--- config.mk ---
export PLATFORM = asap7
export DESIGN_NAME = snes_poll_sequencer
export DESIGN_NICKNAME = d
export VERILOG_FILES = /design/src/rtl/snes_pad_pkg.sv /design/src/rtl/snes_phase_timer.sv /design/src/rtl/snes_poll_sequencer.sv
export SDC_FILE = /design/constraint.sdc
export NUM_CORES = 1
export LEC_CHECK = 0
export BUFFER_PORTS_ARGS = -buffer_cell BUFx2_ASAP7_75t_R
export CAP_MARGIN = 10
export CORE_ASPECT_RATIO = 1.4
export CORE_UTILIZATION = 45
export CORNER = TC
export DETAILED_ROUTE_END_ITERATION = 6
export GPL_ROUTABILITY_DRIVEN = 0
export PLACE_DENSITY = 0.65
export RECOVER_POWER = 100
export SLEW_MARGIN = 20
export SYNTH_ARGS = -nofsm -noshare
export SYNTH_HDL_FRONTEND = slang
export SYNTH_SLANG_ARGS = --single-unit
--- constraint.sdc ---
# times in ps, capacitances in fF
create_clock -name clock -period 661 [get_ports clock]
set_input_delay 132.2 -clock clock [delete_from_list [all_inputs] [get_ports clock]]
set_output_delay 132.2 -clock clock [all_outputs]
set_load 2 [all_outputs]
--- src/rtl/snes_pad_pkg.sv ---
// Shared state encoding, button layout and frame helpers for the SNES pad poll path.
// Frames are active-low: a 0 bit means the button is held.
package snes_pad_pkg;

    typedef logic [2:0] state_t;

    localparam state_t ST_IDLE   = 3'd0;
    localparam state_t ST_LATCH  = 3'd1;
    localparam state_t ST_GAP    = 3'd2;
    localparam state_t ST_READ   = 3'd3;
    localparam state_t ST_COMMIT = 3'd4;

    localparam int unsigned BTN_B      = 0;
    localparam int unsigned BTN_Y      = 1;
    localparam int unsigned BTN_SELECT = 2;
    localparam int unsigned BTN_START  = 3;
    localparam int unsigned BTN_UP     = 4;
    localparam int unsigned BTN_DOWN   = 5;
    localparam int unsigned BTN_LEFT   = 6;
    localparam int unsigned BTN_RIGHT  = 7;
    localparam int unsigned BTN_A      = 8;
    localparam int unsigned BTN_X      = 9;
    localparam int unsigned BTN_L      = 10;
    localparam int unsigned BTN_R      = 11;

    // ID nibble occupies bits 15:12 and reads all-ones on a genuine pad
    localparam int unsigned ID_MSB = 15;
    localparam int unsigned ID_LSB = 12;

    // Buttons that have a Game Boy equivalent (16'h01FD)
    localparam logic [15:0] GB_MASK = 16'((1 << BTN_B) | (1 << BTN_SELECT) | (1 << BTN_START) |
                                          (1 << BTN_UP) | (1 << BTN_DOWN) | (1 << BTN_LEFT) |
                                          (1 << BTN_RIGHT) | (1 << BTN_A));

    function automatic logic frame_valid(input logic [15:0] frame);
        return frame[ID_MSB:ID_LSB] == 4'b1111;
    endfunction

    // A press is a 1 -> 0 transition on a mapped bit
    function automatic logic new_press(input logic [15:0] old_frame, input logic [15:0] new_frame);
        return |(old_frame & ~new_frame & GB_MASK);
    endfunction

endpackage

--- src/rtl/snes_phase_timer.sv ---
// Loadable down-counter; done is high on the final cycle of a phase.
// Loading N-1 on the edge that enters a phase makes the phase last N cycles.
module snes_phase_timer #(
    parameter int unsigned WIDTH = 8
) (
    input  logic             clock,
    input  logic             reset,
    input  logic             load,
    input  logic [WIDTH-1:0] load_value,
    output logic             done
);

    logic [WIDTH-1:0] count_q;

    always_ff @(posedge clock) begin
        if (reset) begin
            count_q <= '0;
        end else if (load) begin
            count_q <= load_value;
        end else if (count_q != '0) begin
            count_q <= count_q - WIDTH'(1);
        end
    end

    assign done = (count_q == '0);

endmodule

--- src/rtl/snes_poll_sequencer.sv ---
// SNES pad poll controller: schedules polls, drives latch/clock, shifts in 16 bits,
// validates the ID nibble and commits the frame atomically, flagging new mapped presses.
module snes_poll_sequencer
    import snes_pad_pkg::*;
#(
    parameter int unsigned HALF_CYCLES = 300,
    parameter int unsigned POLL_CYCLES = 833333
) (
    input  logic        clock,
    input  logic        reset,
    input  logic        enable,
    input  logic        poll_req,
    input  logic        controller_data,
    output logic        controller_latch,
    output logic        controller_clock,
    output logic [15:0] buttons,
    output logic        busy,
    output logic        frame_done,
    output logic        pad_error,
    output logic        joypad_irq
);

    localparam int unsigned PW = $clog2(2 * HALF_CYCLES + 1);
    localparam int unsigned TW = $clog2(POLL_CYCLES + 1);
    localparam logic [PW-1:0] LATCH_LOAD = PW'(2 * HALF_CYCLES - 1);
    localparam logic [PW-1:0] HALF_LOAD  = PW'(HALF_CYCLES - 1);
    localparam logic [TW-1:0] TIMER_LAST = TW'(POLL_CYCLES - 1);

    logic [1:0]    sync_q;
    logic [TW-1:0] timer_q;
    state_t        state_q, state_d;
    logic          pending_q, pending_d;
    logic [3:0]    bit_q, bit_d;
    logic          low_q, low_d;
    logic [15:0]   shift_q;
    logic [15:0]   buttons_q;
    logic          pad_error_q;
    logic          irq_q;

    logic          tick;
    logic          trigger;
    logic          phase_done;
    logic          load;
    logic [PW-1:0] load_value;
    logic          sample;
    logic          enter_commit;

    assign tick    = (timer_q == TIMER_LAST);
    assign trigger = poll_req | (tick & enable);

    snes_phase_timer #(
        .WIDTH (PW)
    ) u_phase_timer (
        .clock      (clock),
        .reset      (reset),
        .load       (load),
        .load_value (load_value),
        .done       (phase_done)
    );

    always_comb begin
        state_d      = state_q;
        pending_d    = pending_q;
        bit_d        = bit_q;
        low_d        = low_q;
        load         = 1'b0;
        load_value   = HALF_LOAD;
        sample       = 1'b0;
        enter_commit = 1'b0;

        // Triggers during a poll collapse into a single follow-up poll
        if (state_q != ST_IDLE && trigger) begin
            pending_d = 1'b1;
        end

        case (state_q)
            ST_IDLE: begin
                if (trigger || pending_q) begin
                    state_d    = ST_LATCH;
                    pending_d  = 1'b0;
                    load       = 1'b1;
                    load_value = LATCH_LOAD;
                end
            end
            ST_LATCH: begin
                if (phase_done) begin
                    state_d = ST_GAP;
                    load    = 1'b1;
                end
            end
            ST_GAP: begin
                if (phase_done) begin
                    state_d = ST_READ;
                    bit_d   = 4'd0;
                    low_d   = 1'b1;
                    load    = 1'b1;
                end
            end
            ST_READ: begin
                if (phase_done) begin
                    if (low_q) begin
                        sample = 1'b1;
                        low_d  = 1'b0;
                        load   = 1'b1;
                    end else if (bit_q == 4'd15) begin
                        state_d      = ST_COMMIT;
                        enter_commit = 1'b1;
                    end else begin
                        bit_d = bit_q + 4'd1;
                        low_d = 1'b1;
                        load  = 1'b1;
                    end
                end
            end
            ST_COMMIT: state_d = ST_IDLE;
            default:   state_d = ST_IDLE;
        endcase
    end

    always_ff @(posedge clock) begin
        if (reset) begin
            sync_q      <= 2'b11;
            timer_q     <= '0;
            state_q     <= ST_IDLE;
            pending_q   <= 1'b0;
            bit_q       <= 4'd0;
            low_q       <= 1'b0;
            shift_q     <= 16'hFFFF;
            buttons_q   <= 16'hFFFF;
            pad_error_q <= 1'b0;
            irq_q       <= 1'b0;
        end else begin
            sync_q    <= {sync_q[0], controller_data};
            timer_q   <= tick ? '0 : timer_q + TW'(1);
            state_q   <= state_d;
            pending_q <= pending_d;
            bit_q     <= bit_d;
            low_q     <= low_d;
            if (sample) begin
                shift_q[bit_q] <= sync_q[1];
            end
            // Results land on the edge into COMMIT so they are visible with frame_done
            irq_q <= 1'b0;
            if (enter_commit) begin
                pad_error_q <= ~frame_valid(shift_q);
                if (frame_valid(shift_q)) begin
                    buttons_q <= shift_q;
                    irq_q     <= new_press(buttons_q, shift_q);
                end
            end
        end
    end

    assign controller_latch = (state_q == ST_LATCH);
    assign controller_clock = ~((state_q == ST_READ) && low_q);
    assign busy             = (state_q != ST_IDLE);
    assign frame_done       = (state_q == ST_COMMIT);
    assign buttons          = buttons_q;
    assign pad_error        = pad_error_q;
    assign joypad_irq       = irq_q;

endmodule
--- asap7_excerpts/config.mk ---
# From asap7/config.mk (excerpt)
# The design's config.mk overrides what is set with ?=.
export DONT_USE_CELLS          = *x1p*_ASAP7* *xp*_ASAP7*
export DONT_USE_CELLS          += SDF* ICG*
export MIN_ROUTING_LAYER       ?= M2
export MIN_CLK_ROUTING_LAYER   ?= M4
export MAX_ROUTING_LAYER       ?= M7
--- asap7_excerpts/tech.lef ---
# From asap7/lef/asap7_tech_1x_201209.lef (excerpt)
LAYER M2
  TYPE ROUTING ;
  DIRECTION HORIZONTAL ;
  WIDTH 0.018 ;
  PITCH 0.045 0.036 ;
END M2
LAYER M3
  TYPE ROUTING ;
  DIRECTION VERTICAL ;
  PITCH 0.036 ;
  WIDTH 0.018 ;
END M3
LAYER M4
  TYPE ROUTING ;
  DIRECTION HORIZONTAL ;
  PITCH 0.048 ;
  WIDTH 0.024 ;
END M4
LAYER M5
  TYPE ROUTING ;
  DIRECTION VERTICAL ;
  PITCH 0.048 ;
  WIDTH 0.024 ;
END M5
LAYER M6
  TYPE ROUTING ;
  DIRECTION HORIZONTAL ;
  PITCH 0.064 ;
  WIDTH 0.032 ;
END M6
LAYER M7
  TYPE ROUTING ;
  DIRECTION VERTICAL ;
  PITCH 0.064 ;
  WIDTH 0.032 ;
  TYPE ROUTING ;
  DIRECTION VERTICAL ;
END M7
# From asap7/lef/asap7sc7p5t_28_R_1x_220121a.lef (excerpt)
SITE asap7sc7p5t
  CLASS CORE ;
  SIZE 0.054 BY 0.270 ;
END asap7sc7p5t
--- asap7_excerpts/setRC.tcl ---
# From asap7/setRC.tcl (excerpt)
# kohm/um and fF/um, for estimates until the routed wires are extracted.
set_layer_rc -layer M2 -resistance 4.62311E-02 -capacitance 1.84542E-01
set_layer_rc -layer M3 -resistance 3.63251E-02 -capacitance 1.53955E-01
set_layer_rc -layer M4 -resistance 2.03083E-02 -capacitance 1.89434E-01
set_layer_rc -layer M5 -resistance 1.93005E-02 -capacitance 1.71593E-01
set_layer_rc -layer M6 -resistance 1.18619E-02 -capacitance 1.76146E-01
set_layer_rc -layer M7 -resistance 1.25311E-02 -capacitance 1.47030E-01
set_wire_rc -signal -resistance 3.23151E-02 -capacitance 1.73323E-01
set_wire_rc -clock -resistance 5.13971E-02 -capacitance 1.44549E-01
--- asap7_excerpts/cells.lib ---
/* An excerpt, not the whole library; the values are those that the flow read. It holds, for a
   selection of cell families, the type with the most total area after synthesis of run 1. It also
   covers part of the worst setup path after synthesis of run 1. Delay tables are given for some
   arcs of that path, cut to the rows and columns near its slews and loads. Where several tables fit
   an arc's edges, the slowest sets its delay; tables that set no delay on this path are left out.
   Further tables are examples, with their first few index points only. All files have the units and
   conditions of the first. Everything else is left out. */
/* asap7/lib/NLDM/asap7sc7p5t_AO_RVT_TT_nldm_211120.lib.gz */
library (asap7sc7p5t_AO_RVT_TT_nldm_211120) {
  delay_model : table_lookup;
  capacitive_load_unit (1,ff);
  leakage_power_unit : "1pW";
  time_unit : "1ps";
  voltage_unit : "1V";
  nom_temperature : 25;
  nom_voltage : 0.7;
  operating_conditions (PVT_0P7V_25C) {
    process : 1;
    temperature : 25;
    voltage : 0.7;
  }
  cell (AO21x1_ASAP7_75t_R) {
    area : 0.08748;
    leakage_power () {
      value : 121.333;
    }
    pin (Y) {
      direction : output;
      function : "(A1 * A2) + (B)";
    }
    pin (A1) {
      direction : input;
      capacitance : 0.556025;
      rise_capacitance : 0.556025;
      fall_capacitance : 0.547479;
    }
    pin (A2) {
      direction : input;
      capacitance : 0.57002;
      rise_capacitance : 0.57002;
      fall_capacitance : 0.56961;
    }
    pin (B) {
      direction : input;
      capacitance : 0.570737;
      rise_capacitance : 0.56451;
      fall_capacitance : 0.570737;
    }
  }
}
/* asap7/lib/NLDM/asap7sc7p5t_INVBUF_RVT_TT_nldm_220122.lib.gz */
library (asap7sc7p5t_INVBUF_RVT_TT_nldm_211120) {
  lu_table_template (delay_template_7x7_x1) {
    variable_1 : input_net_transition;
    variable_2 : total_output_net_capacitance;
  }
  cell (BUFx3_ASAP7_75t_R) {
    area : 0.08748;
    pin (Y) {
      direction : output;
      function : "A";
      timing () {
        related_pin : "A";
        timing_sense : positive_unate;
        timing_type : combinational;
        cell_fall (delay_template_7x7_x1) {
          index_1 ("10, 20");
          index_2 ("1.44, 2.88, 5.76");
          values ( \
            "18.3329, 20.5664, 24.3236", \
            "22.0225, 24.2364, 27.9728" \
          );
        }
      }
    }
    pin (A) {
      direction : input;
      capacitance : 0.62959;
      rise_capacitance : 0.62959;
      fall_capacitance : 0.629566;
    }
  }
}
/* asap7/lib/NLDM/asap7sc7p5t_SEQ_RVT_TT_nldm_220123.lib */
library (asap7sc7p5t_SEQ_RVT_TT_nldm_220123) {
  lu_table_template (delay_template_7x7) {
    variable_1 : input_net_transition;
    variable_2 : total_output_net_capacitance;
  }
  power_lut_template (passive_power_template_7x1) {
    variable_1 : input_transition_time;
  }
  cell (DFFHQNx1_ASAP7_75t_R) {
    area : 0.2916;
    leakage_power () {
      value : 229.737;
    }
    pin (QN) {
      direction : output;
      function : "IQN";
      timing () {
        related_pin : "CLK";
        timing_sense : non_unate;
        timing_type : rising_edge;
        cell_fall (delay_template_7x7) {
          index_1 ("5, 10");
          index_2 ("2.88, 5.76");
          values ( \
            "58.9449, 71.3712", \
            "60.6831, 73.1098" \
          );
        }
      }
    }
    pin (CLK) {
      direction : input;
      capacitance : 0.474736;
      rise_capacitance : 0.474467;
      fall_capacitance : 0.474736;
      internal_power () {
        when : "(!D * !QN)";
        fall_power (passive_power_template_7x1) {
          index_1 ("5, 10, 20");
          values ( \
            "0.573837, 0.570405, 0.564506" \
          );
        }
      }
    }
    pin (D) {
      direction : input;
      capacitance : 0.558822;
      rise_capacitance : 0.558822;
      fall_capacitance : 0.555706;
    }
    ff (IQN,IQNN) {
      clocked_on : "CLK";
      next_state : "!D";
    }
  }
}
/* asap7/lib/NLDM/asap7sc7p5t_SIMPLE_RVT_TT_nldm_211120.lib.gz */
library (asap7sc7p5t_SIMPLE_RVT_TT_nldm_211120) {
  lu_table_template (delay_template_7x7_x1) {
    variable_1 : input_net_transition;
    variable_2 : total_output_net_capacitance;
  }
  cell (AND2x2_ASAP7_75t_R) {
    area : 0.08748;
    pin (Y) {
      direction : output;
      function : "(A * B)";
      timing () {
        related_pin : "B";
        timing_sense : positive_unate;
        timing_type : combinational;
        cell_rise (delay_template_7x7_x1) {
          index_1 ("5, 10");
          index_2 ("1.44, 2.88");
          values ( \
            "19.3874, 22.9997", \
            "21.042, 24.6474" \
          );
        }
      }
    }
    pin (A) {
      direction : input;
      capacitance : 0.483326;
      rise_capacitance : 0.483326;
      fall_capacitance : 0.470103;
    }
    pin (B) {
      direction : input;
      capacitance : 0.526322;
      rise_capacitance : 0.526025;
      fall_capacitance : 0.526322;
    }
  }
  cell (AND3x1_ASAP7_75t_R) {
    area : 0.08748;
    leakage_power () {
      value : 100.76;
    }
    pin (Y) {
      direction : output;
      function : "(A * B * C)";
    }
    pin (A) {
      direction : input;
      capacitance : 0.589755;
      rise_capacitance : 0.589102;
      fall_capacitance : 0.589755;
    }
    pin (B) {
      direction : input;
      capacitance : 0.553015;
      rise_capacitance : 0.553015;
      fall_capacitance : 0.541101;
    }
    pin (C) {
      direction : input;
      capacitance : 0.55229;
      rise_capacitance : 0.55229;
      fall_capacitance : 0.539277;
    }
  }
  cell (NAND2x1_ASAP7_75t_R) {
    area : 0.08748;
    leakage_power () {
      value : 91.2355;
    }
    pin (Y) {
      direction : output;
      function : "(!A) + (!B)";
    }
    pin (A) {
      direction : input;
      capacitance : 0.990183;
      rise_capacitance : 0.990183;
      fall_capacitance : 0.953971;
    }
    pin (B) {
      direction : input;
      capacitance : 0.990331;
      rise_capacitance : 0.988843;
      fall_capacitance : 0.990331;
    }
  }
  cell (OR3x1_ASAP7_75t_R) {
    area : 0.08748;
    leakage_power () {
      value : 98.7865;
    }
    pin (Y) {
      direction : output;
      function : "(A) + (B) + (C)";
    }
    pin (A) {
      direction : input;
      capacitance : 0.591509;
      rise_capacitance : 0.591509;
      fall_capacitance : 0.589412;
    }
    pin (B) {
      direction : input;
      capacitance : 0.553062;
      rise_capacitance : 0.541743;
      fall_capacitance : 0.553062;
    }
    pin (C) {
      direction : input;
      capacitance : 0.553348;
      rise_capacitance : 0.540973;
      fall_capacitance : 0.553348;
    }
  }
  cell (OR4x1_ASAP7_75t_R) {
    area : 0.10206;
    pin (Y) {
      direction : output;
      function : "(A) + (B) + (C) + (D)";
      timing () {
        related_pin : "A";
        timing_sense : positive_unate;
        timing_type : combinational;
        cell_fall (delay_template_7x7_x1) {
          index_1 ("40, 80");
          index_2 ("2.88, 5.76");
          values ( \
            "51.1899, 62.2446", \
            "60.4767, 71.8602" \
          );
        }
      }
    }
    pin (A) {
      direction : input;
      capacitance : 0.596175;
      rise_capacitance : 0.596175;
      fall_capacitance : 0.592498;
    }
    pin (B) {
      direction : input;
      capacitance : 0.551855;
      rise_capacitance : 0.541074;
      fall_capacitance : 0.551855;
    }
    pin (C) {
      direction : input;
      capacitance : 0.547777;
      rise_capacitance : 0.537029;
      fall_capacitance : 0.547777;
    }
    pin (D) {
      direction : input;
      capacitance : 0.567232;
      rise_capacitance : 0.554792;
      fall_capacitance : 0.567232;
    }
  }
  cell (OR5x1_ASAP7_75t_R) {
    area : 0.11664;
    pin (Y) {
      direction : output;
      function : "(A) + (B) + (C) + (D) + (E)";
      timing () {
        related_pin : "D";
        timing_sense : positive_unate;
        timing_type : combinational;
        cell_fall (delay_template_7x7_x1) {
          index_1 ("10, 20, 40");
          index_2 ("0.72, 1.44");
          values ( \
            "45.8259, 50.3696", \
            "47.8468, 52.3726", \
            "51.3961, 55.9351" \
          );
        }
      }
    }
    pin (A) {
      direction : input;
      capacitance : 0.516661;
      rise_capacitance : 0.516661;
      fall_capacitance : 0.515297;
    }
    pin (B) {
      direction : input;
      capacitance : 0.469667;
      rise_capacitance : 0.458156;
      fall_capacitance : 0.469667;
    }
    pin (C) {
      direction : input;
      capacitance : 0.468006;
      rise_capacitance : 0.456165;
      fall_capacitance : 0.468006;
    }
    pin (D) {
      direction : input;
      capacitance : 0.468636;
      rise_capacitance : 0.457041;
      fall_capacitance : 0.468636;
    }
    pin (E) {
      direction : input;
      capacitance : 0.505944;
      rise_capacitance : 0.493509;
      fall_capacitance : 0.505944;
    }
  }
  cell (XOR2x2_ASAP7_75t_R) {
    area : 0.16038;
    pin (Y) {
      direction : output;
      function : "(A * !B) + (!A * B)";
      timing () {
        related_pin : "B";
        timing_sense : negative_unate;
        timing_type : combinational;
        when : "A";
        cell_rise (delay_template_7x7_x1) {
          index_1 ("20, 40");
          index_2 ("1.44, 2.88");
          values ( \
            "37.7394, 41.5295", \
            "43.6157, 47.4716" \
          );
        }
      }
    }
    pin (A) {
      direction : input;
      capacitance : 0.920837;
      rise_capacitance : 0.839147;
      fall_capacitance : 0.920837;
    }
    pin (B) {
      direction : input;
      capacitance : 0.972031;
      rise_capacitance : 0.972031;
      fall_capacitance : 0.964337;
    }
  }
}
; ---- Cells and area after synthesis of run 1, for the excerpt's cell types
[synth_cell_usage]
columns = cell_type, n, total_area_um2
row1 = DFFHQNx1, 75, 21.870
row2 = NAND2x1, 50, 4.374
row3 = AO21x1, 35, 3.062
row4 = AND3x1, 32, 2.799
row5 = OR3x1, 27, 2.362
row6 = OR4x1, 9, 0.919
row7 = XOR2x2, 5, 0.802
row8 = AND2x2, 9, 0.787
row9 = OR5x1, 4, 0.467
row10 = BUFx3, 1, 0.087
row11 = other types (19), 143, 12.801
row12 = total, 390, 50.330

; ---- Worst setup path after synthesis of run 1, arc by arc
; Ideal clock, no wire load.
[synth_path_start]
path_kind = reg2reg
launch_clk_at_ps = 0.0
[synth_arcs]
columns = cell_type, arc, edges, input_slew_ps, output_load_fF, cell_delay_ps, t_out_ps
row1 = DFFHQNx1, CLK to QN, rise to fall, 0.0, 4.26, 63.2, 63.2
row2 = OR4x1, A to Y, fall to fall, 43.7, 4.13, 56.9, 120.1
row3 = OR5x1, D to Y, fall to fall, 37.0, 0.63, 50.3, 170.3
row4 = BUFx3, A to Y, fall to fall, 15.5, 4.47, 24.7, 195.0
row5 = OR5x1, E to Y, fall to fall, 14.8, 3.11, 60.2, 255.2
row6 = OR3x1, C to Y, fall to fall, 33.1, 2.46, 41.4, 296.6
row7 = XOR2x2, B to Y, fall to rise, 23.8, 0.53, 36.4, 333.0
row8 = AND2x2, B to Y, rise to rise, 9.3, 0.56, 18.6, 351.6
[synth_path_end]
arrival_ps = 351.6
t_required_ps = 643.6
setup_slack_ps = 292.0

==> impl_results.md, run 1 <==
- Cell with the most instances after synthesis: DFFHQNx1
- Commonest register cell after synthesis: DFFHQNx1
- Tcrit/Tclk final: between 60% and 70%
- WHS Path Cells: 1
- Clock Latency Late Sink: ~63 ps
- Reg2Reg Depth: 5
- CTS tree: done
- Clk root buf: BUFx4
- WP data required: 529 ps
- Final hold violation count: 0
- Setup slack, reg-to-reg: 274 ps
- Vias: between 3000 and 4000
- Hold_buf cts: 0
- Largest net degree at the start of global routing: 43
- Die width: 10.94 um
- Adder-cell share of the synthesized area: 0%
- Critical Path Max Stage Delay: 84 ps
- Post-CTS Setup Bufs: 0
- Hpwl dp: 583.1 um
- Skew final: about 4.6 ps
- XOR/XNOR Fraction of Synth Area: approximately 2.6%
- Filler instances: around 570
- Hold wc startpoint: sync_q[0]
- Final wirelength: around 800 um
- Commonest cells in the netlist: DFFHQNx1 (75), NAND2x1 (50), INVx1 (37), AO21x1 (35), AND3x1 (32)
- H-tree levels: 3
- Clk sinks: 75
- Worst-path clk slew: about 22 ps
- Vias in the first global route: 3024
- I/O pin count: 27
- Fraction of layout cells with a size suffix above 1: between 20% and 30%
- N_diodes: 0
- Netlist cell types: 29
- Final cell count without fillers: 500
- Min Tclk post-route: around 400 ps
- Endpoint class of the critical path: primary output
- Crit-path leading delay family: flip-flops
- 1st-pass router iterations: 3
- Final nets: 410
- Antenna viol nets, final: 0
- DRT iter0 DRCs: 86
- Post-Synthesis Cell Area: 50.33 sq um
- CP Data Arrival Time: roughly 270 ps
- FMAX: about 2500 MHz
- Largest area contributor in the synthesized netlist: DFFHQNx1
- Die Ht: ~15 um
- Simple-Gate Fraction of Synth Area: roughly 30%
- Gr usage total: 6.494%
- GRT Residual Overflow: 0
- Post-synthesis compound-gate area fraction: 17.06%
- Vias/cell: ~6.6
- Top cell type's share of synthesized area: 43.45%
- CTS resizes: 0
- Max-slew headroom: between 40% and 50%
- Die Area: between 150 and 200 sq um
- Port bufs: 26
- DRC viols: 0
- Status: finished, final reports clean
- CP Launch Type: flop
- Average wire per standard cell: 1.608 um
- Starting Density: 45.48%
- Maximum root-to-sink buffer count: 2
- Worst Max-Slew Pin Slew: between 150 and 200 ps
- RSZ-0062 raised after global routing: false
- Slowest stage cell on the critical path: DFFHQNx1
- HP Class: flop to flop
- Worst VDD drop: 1.802 mV
- Largest family of logic cells by synthesized area: simple AND/OR/NAND/NOR gates
- Placed cell count: just under 500
- Sum Neg Setup Slack: 0 ps
- Critical path class: flop to primary output
- CP cell instances: INVx1, AND4x1, INVx1, BUFx2
- Synth Net Count: roughly 400
- Lkg Pwr: roughly 48 nW
- Synth Instances: 390
- Finish-stage setup viols: 0
- FF-to-FF Start: u_phase_timer.count_q[0]
- Cell row count: between 40 and 50
- Footprint of the multi-input gates: 25.22 sq um
- Yosys warns: 1
- Synth Register Bits: between 70 and 80
- Number of buffers and inverters on the critical path: 3
- Syn-to-layout area delta: 9.676%
- Register area: 21.87 sq um
- Worst path most repeated cell: INVx1
- Inserted Clock Buffers: 9
- WHS Endpoint: sync_q[1]
- Ys async rst share: 0%
- Overall Power: approximately 0.34 mW
- Worst-path maximum fanout: 10
- Post-synthesis average cell area: roughly 0.13 sq um
- Global-route wire length before repair: around 1400 um
- Core ar.: about 110 sq um
- Max-slew violation count: 0
- Seq/Total Area, Yosys: 43.45%
- PD cells: 6115 nW/um^2
- Worst reg2reg path endpoint: buttons[1]
- Max cap viols: 0
- Area contributors post-synth: DFFHQNx1 (43%), NAND2x1 (8.7%), AO21x1 (6.1%), AND3x1 (5.6%), OR3x1 (4.7%)
[area by class of cell]
| cell class | instances | share of cell area, % |
|---|---|---|
| multi-input cells | 256 | 45.69 |
| flip-flops and latches | 75 | 39.62 |
| well taps | 92 | 4.860 |
| clock buffers | 14 | 3.460 |
| repair buffers | 26 | 3.434 |
| inverters | 37 | 2.932 |
[routing by layer]
metal	global-route usage (%)	wire, um
M4	1.936	47
M7	0	0
M5	2.413	21
M6	0	0
M3	13.63	423
M2	13.49	312
[sequential cells by signal (all words and copies together) (netlist names), 2 cells and up]
| name | count |
|---|---|
| state_q | 3 |
| bit_q | 4 |
| buttons | 16 |
| timer_q | 20 |
| shift_q | 16 |
| u_phase_timer.count_q | 10 |
| sync_q | 2 |
[cell usage in the layout (no fill, tap or decap), drive strengths merged, types with 6 or more instances in the layout]
cell / instances
NOR2: 11
OA211: 8
AO21: 35
BUF: 40
AND2: 10
DFFHQN: 75
OR3: 27
OR2: 11
AND3: 32
INV: 37
OAI21: 20
AOI21: 7
AND4: 6
NAND2: 50
OR4: 9
[cell families after synthesis]
kind of cell    count (synthesis)
buf+inv                        59
flops                          75
xor+xnor                        8
compound gates                 81
simple gates                  167
[worst max path at each step]
stage | from | to | cells after the start
after floorplan | timer_q[0] | timer_q[17] | 7
final | state_q[0] | controller_clock | 4
after global routing | state_q[0] | controller_clock | 4
after global placement | reset | u_phase_timer.count_q[3] | 4
after CTS | state_q[0] | controller_clock | 4
after detailed placement | reset | u_phase_timer.count_q[3] | 4
[power breakdown]
group          total [mW]  switching, mW  internal [mW]
sequential          0.160         0.0109          0.149
combinational      0.0790         0.0402         0.0388
clock              0.0985         0.0435         0.0550
[through the flow]
| step | utilization [%] | hold slack [ps] | setup WS [ps] | area [sq um] |
|---|---|---|---|---|
| final | 49.88 | 48.72 | 257.8 | 55.20 |
| after CTS | 49.88 | 51.84 | 257.3 | 55.20 |
| after floorplan | - | 45.68 | 292.0 | 50.33 |
| after global routing | 49.88 | 52.84 | 244.8 | 55.20 |
| after detailed placement | 48.16 | 53.63 | 270.1 | 53.29 |
| after global placement | 48.16 | 53.89 | 270.6 | 53.29 |
Note: power is estimated with default switching activity, not from simulation.
==> run 2: changes to the inputs <==
Settings changed: ABC_AREA set to 1, PLACE_DENSITY 0.65 to 0.67.
Clock period 661 ps to 330 ps, I/O delays scaled along.
==> run 2 against run 1 <==
Compared with the run above: design area is 19% higher; first-iteration DRC count is 48% lower; highest routed layer unchanged; final cell count is 20% higher; global-route usage is 0.12 points higher; clock skew is 0.62 ps lower; worst hold slack worse by 25 ps; critical endpoint unchanged; sequential power is 100% higher; synthesized area is 17% higher; critical path depth is 1 higher.
==> impl_results.md, run 2 <==
- FMAX: ~3200 MHz
- Post-Synthesis Cell Area: 59.11 sq um (+17%)
- WHS Path Cells: 2 (+1)
- Finish-stage setup viols: 0 (unchanged)
- Antenna viol nets, final: 0 (unchanged)
- Top cell type's share of synthesized area: 37.00% (-6.5 points)
- Average wire per standard cell: 1.525 um (-5.2%)
- Ys async rst share: 0% (unchanged)
- Worst reg2reg path endpoint: buttons[14]
- Register area: 21.87 sq um (unchanged)
- Synth Register Bits: 75 (unchanged)
- Lkg Pwr: 57.27 nW (+18%)
- Max cap viols: 0 (unchanged)
- Largest register FFs: 20 (unchanged)
- Filler instances: 675 (+18%)
- Post-synthesis average cell area: 0.1285 sq um (-0.43%)
- CTS tree: done
- Skew final: 3.942 ps (-0.6171 ps)
- Syn-to-layout area delta: 11.57%
- Worst VDD drop: 3.697 mV (+110%)
- Slowest stage cell on the critical path: DFFHQNx1
- Inserted Clock Buffers: 9 (unchanged)
- Top Usage Layer GRT: M3
- Vias/cell: 6.042 (-8.2%)
- Max-slew violation count: 0 (unchanged)
- Number of buffers and inverters on the critical path: 2 (-1)
- Grt M4 use: 1.792% (-0.14 points)
- GR Layer Usage M3: 15.47% (+1.8 points)
- DRT iter0 DRCs: 45 (-48%)
- Port bufs: 26 (unchanged)
- RSZ-0062 raised after global routing: false
- 1st-pass router iterations: 2 (-1)
- Die width: 11.69 um (+6.8%)
- Critical Path Max Stage Delay: 69 ps (-15 ps)
- Footprint of the multi-input gates: 32.46 sq um (+29%)
- DRC viols: 0 (unchanged)
- Global-route wire length before repair: 1589 um (+18%)
- WL M4: 45 um (-4.3%)
- Area contributors post-synth: DFFHQNx1 (37%), NAND3x1 (9.2%), OAI21x1 (7.3%), AOI21x1 (6.1%), INVx1 (5.6%)
- N_diodes: 0 (unchanged)
- Hpwl dp: 728.7 um (+25%)
- H-tree levels: 3 (unchanged)
- Die Ht: 15.56 um (+7.2%)
- Cell row count: 49 (+6.5%)
- FF-to-FF Start: u_phase_timer.count_q[4]
- PD cells: 11490 nW/um^2 (+88%)
- HP Class: input pin to flop
- Endpoint class of the critical path: primary output
- Gr usage total: 6.615% (+0.12 points)
- CP Data Arrival Time: 249 ps (-22 ps)
- Placed instance area: 64.06 sq um (+20%)
- Sum Neg Setup Slack: 0 ps (unchanged)
- Crit-path leading delay family: flip-flops
- Tcrit/Tclk final: between 90% and 100%
- Vias in the first global route: 3684 (+22%)
- Detail Route M3 WL: 525 um (+24%)
- Overall Power: 0.7578 mW (+120%)
- Netlist cell types: 30 (+3.4%)
- Final hold violation count: 0 (unchanged)
- Seq/Total Area, Yosys: 37.00% (-6.5 points)
- Clk root buf: BUFx4
- Placement Setup Slack: 31.23 ps (-238.9 ps)
- Largest Register: timer_q
- Worst-path maximum fanout: 7 (-3)
- Worst-path clk slew: 24 ps (+2 ps)
- Critical path class: flop to primary output
- M2 WL: 325 um (+4.2%)
- Largest net degree at the start of global routing: 28 (-35%)
- Final nets: 505 (+23%)
- Core ar.: 127.2 sq um (+15%)
- I/O pin count: 27 (unchanged)
- Clock Latency Late Sink: 63 ps (about the same)
- Post-layout worst setup margin: 14.53 ps (-243.3 ps)
- Final instance area: 65.95 sq um (+19%)
- WHS Endpoint: sync_q[0]
- CP Launch Type: flop
- Synth Instances: 460 (+18%)
- Commonest cells in the netlist: INVx1 (76), DFFHQNx1 (75), NAND2x1 (37), NOR2x1 (37), OAI21x1 (37)
- Largest area contributor in the synthesized netlist: DFFHQNx1
- Synth Net Count: 465 (+18%)
- Min Tclk post-route: 315.5 ps
- Die Area: 181.8 sq um (+15%)
- Most common cell after layout, fill and taps aside: INVx1
- Starting Density: 46.48% (+1.0 points)
- Reg2Reg Depth: 10 (+5)
- Final wirelength: 918 um (+14%)
- Hold WS: 23.41 ps (-25.31 ps)
- Status: finished, final reports clean
- Setup slack, reg-to-reg: 17 ps (-257 ps)
- Yosys warns: 1 (unchanged)
- Hold wc startpoint: controller_data
- Max-slew headroom: 48.22% (+1.8 points)
- Clk sinks: 75 (unchanged)
- WP data required: 264 ps (-265 ps)
- Most frequent cells in the layout: INVx1 (76), DFFHQNx1 (75), NAND2x1 (41), NOR2x1 (38), OAI21x1 (37)
- Maximum root-to-sink buffer count: 2 (unchanged)
- Crit path from: state_q[0]
- Vias: 3637 (+11%)
- GRT Residual Overflow: 0 (unchanged)
- CP cell instances: NOR2x1, NAND2x2, NOR2x2, INVx2, BUFx2
- Worst Max-Slew Pin Slew: 165.7 ps (-5.810 ps)
- Cell with the most instances after synthesis: INVx1
- Fraction of layout cells with a size suffix above 1: 22.02% (+1.7 points)
- Commonest register cell after synthesis: DFFHQNx1
- Grt M2 use: 12.33% (-1.2 points)
==> run 2: worst max path at each step <==
stage	slack, ps	cells past startpoint	to
floorplan	32	10	buttons[7]
global placement	36	9	shift_q[5]
detailed placement	31	9	buttons[15]
CTS	9	5	controller_clock
global route	1	5	controller_clock
finish	15	5	controller_clock
==> run 2: stage by stage <==
stage,utilization [%],cells
after global placement,50.38,585
after floorplan,-,460
after CTS,52.17,602
after detailed placement,50.38,585
after global routing,51.86,602
final,51.86,602
==> run 2: layer usage <==
| metal | part of all wire, % | up-vias |
|---|---|---|
| M1 | - | 1560 |
| M2 | 35 | 1975 |
| M3 | 57 | 81 |
| M4 | 4.9 | 21 |
| M5 | 2.3 | 0 |
| M6 | 0 | 0 |
| M7 | 0 | - |
==> run 2: logic make-up (layout without fill, tap and decap cells) <==
family                 Yosys count  count (layout)  synth area share [%]
buffers and inverters           91             135                 7.597
flip-flops                      75              75                 37.00
XOR/XNOR                         6               6                 1.628
AND/OR/NAND/NOR                201             201                 36.88
AO/OA/AOI/OAI                   87              87                 16.90
==> run 2: power breakdown <==
group          internal, mW  switching [mW]  total, mW
Combinational        0.0896           0.134      0.224
Sequential            0.302          0.0202      0.322
Clock                 0.117          0.0946      0.212
==> run 2: area by class of cell <==
type	instances	share of cell area (%)
Inverter	79	5.306
Timing Repair Buffer	41	4.798
Clock inverter	1	0.1548
Clock buffer	14	3.029
Tap cell	98	4.333
Multi-Input combinational cell	294	49.22
Sequential cell	75	33.16
==> run 2: what timing repair did <==
action | 4_1_cts | 5_1_grt
setup endpoints to repair | 1 | 1
hold buffers | 0 | 0
setup buffers | 2 | 0
pin swaps | 1 | 0
gates resized for setup | 0 | 1
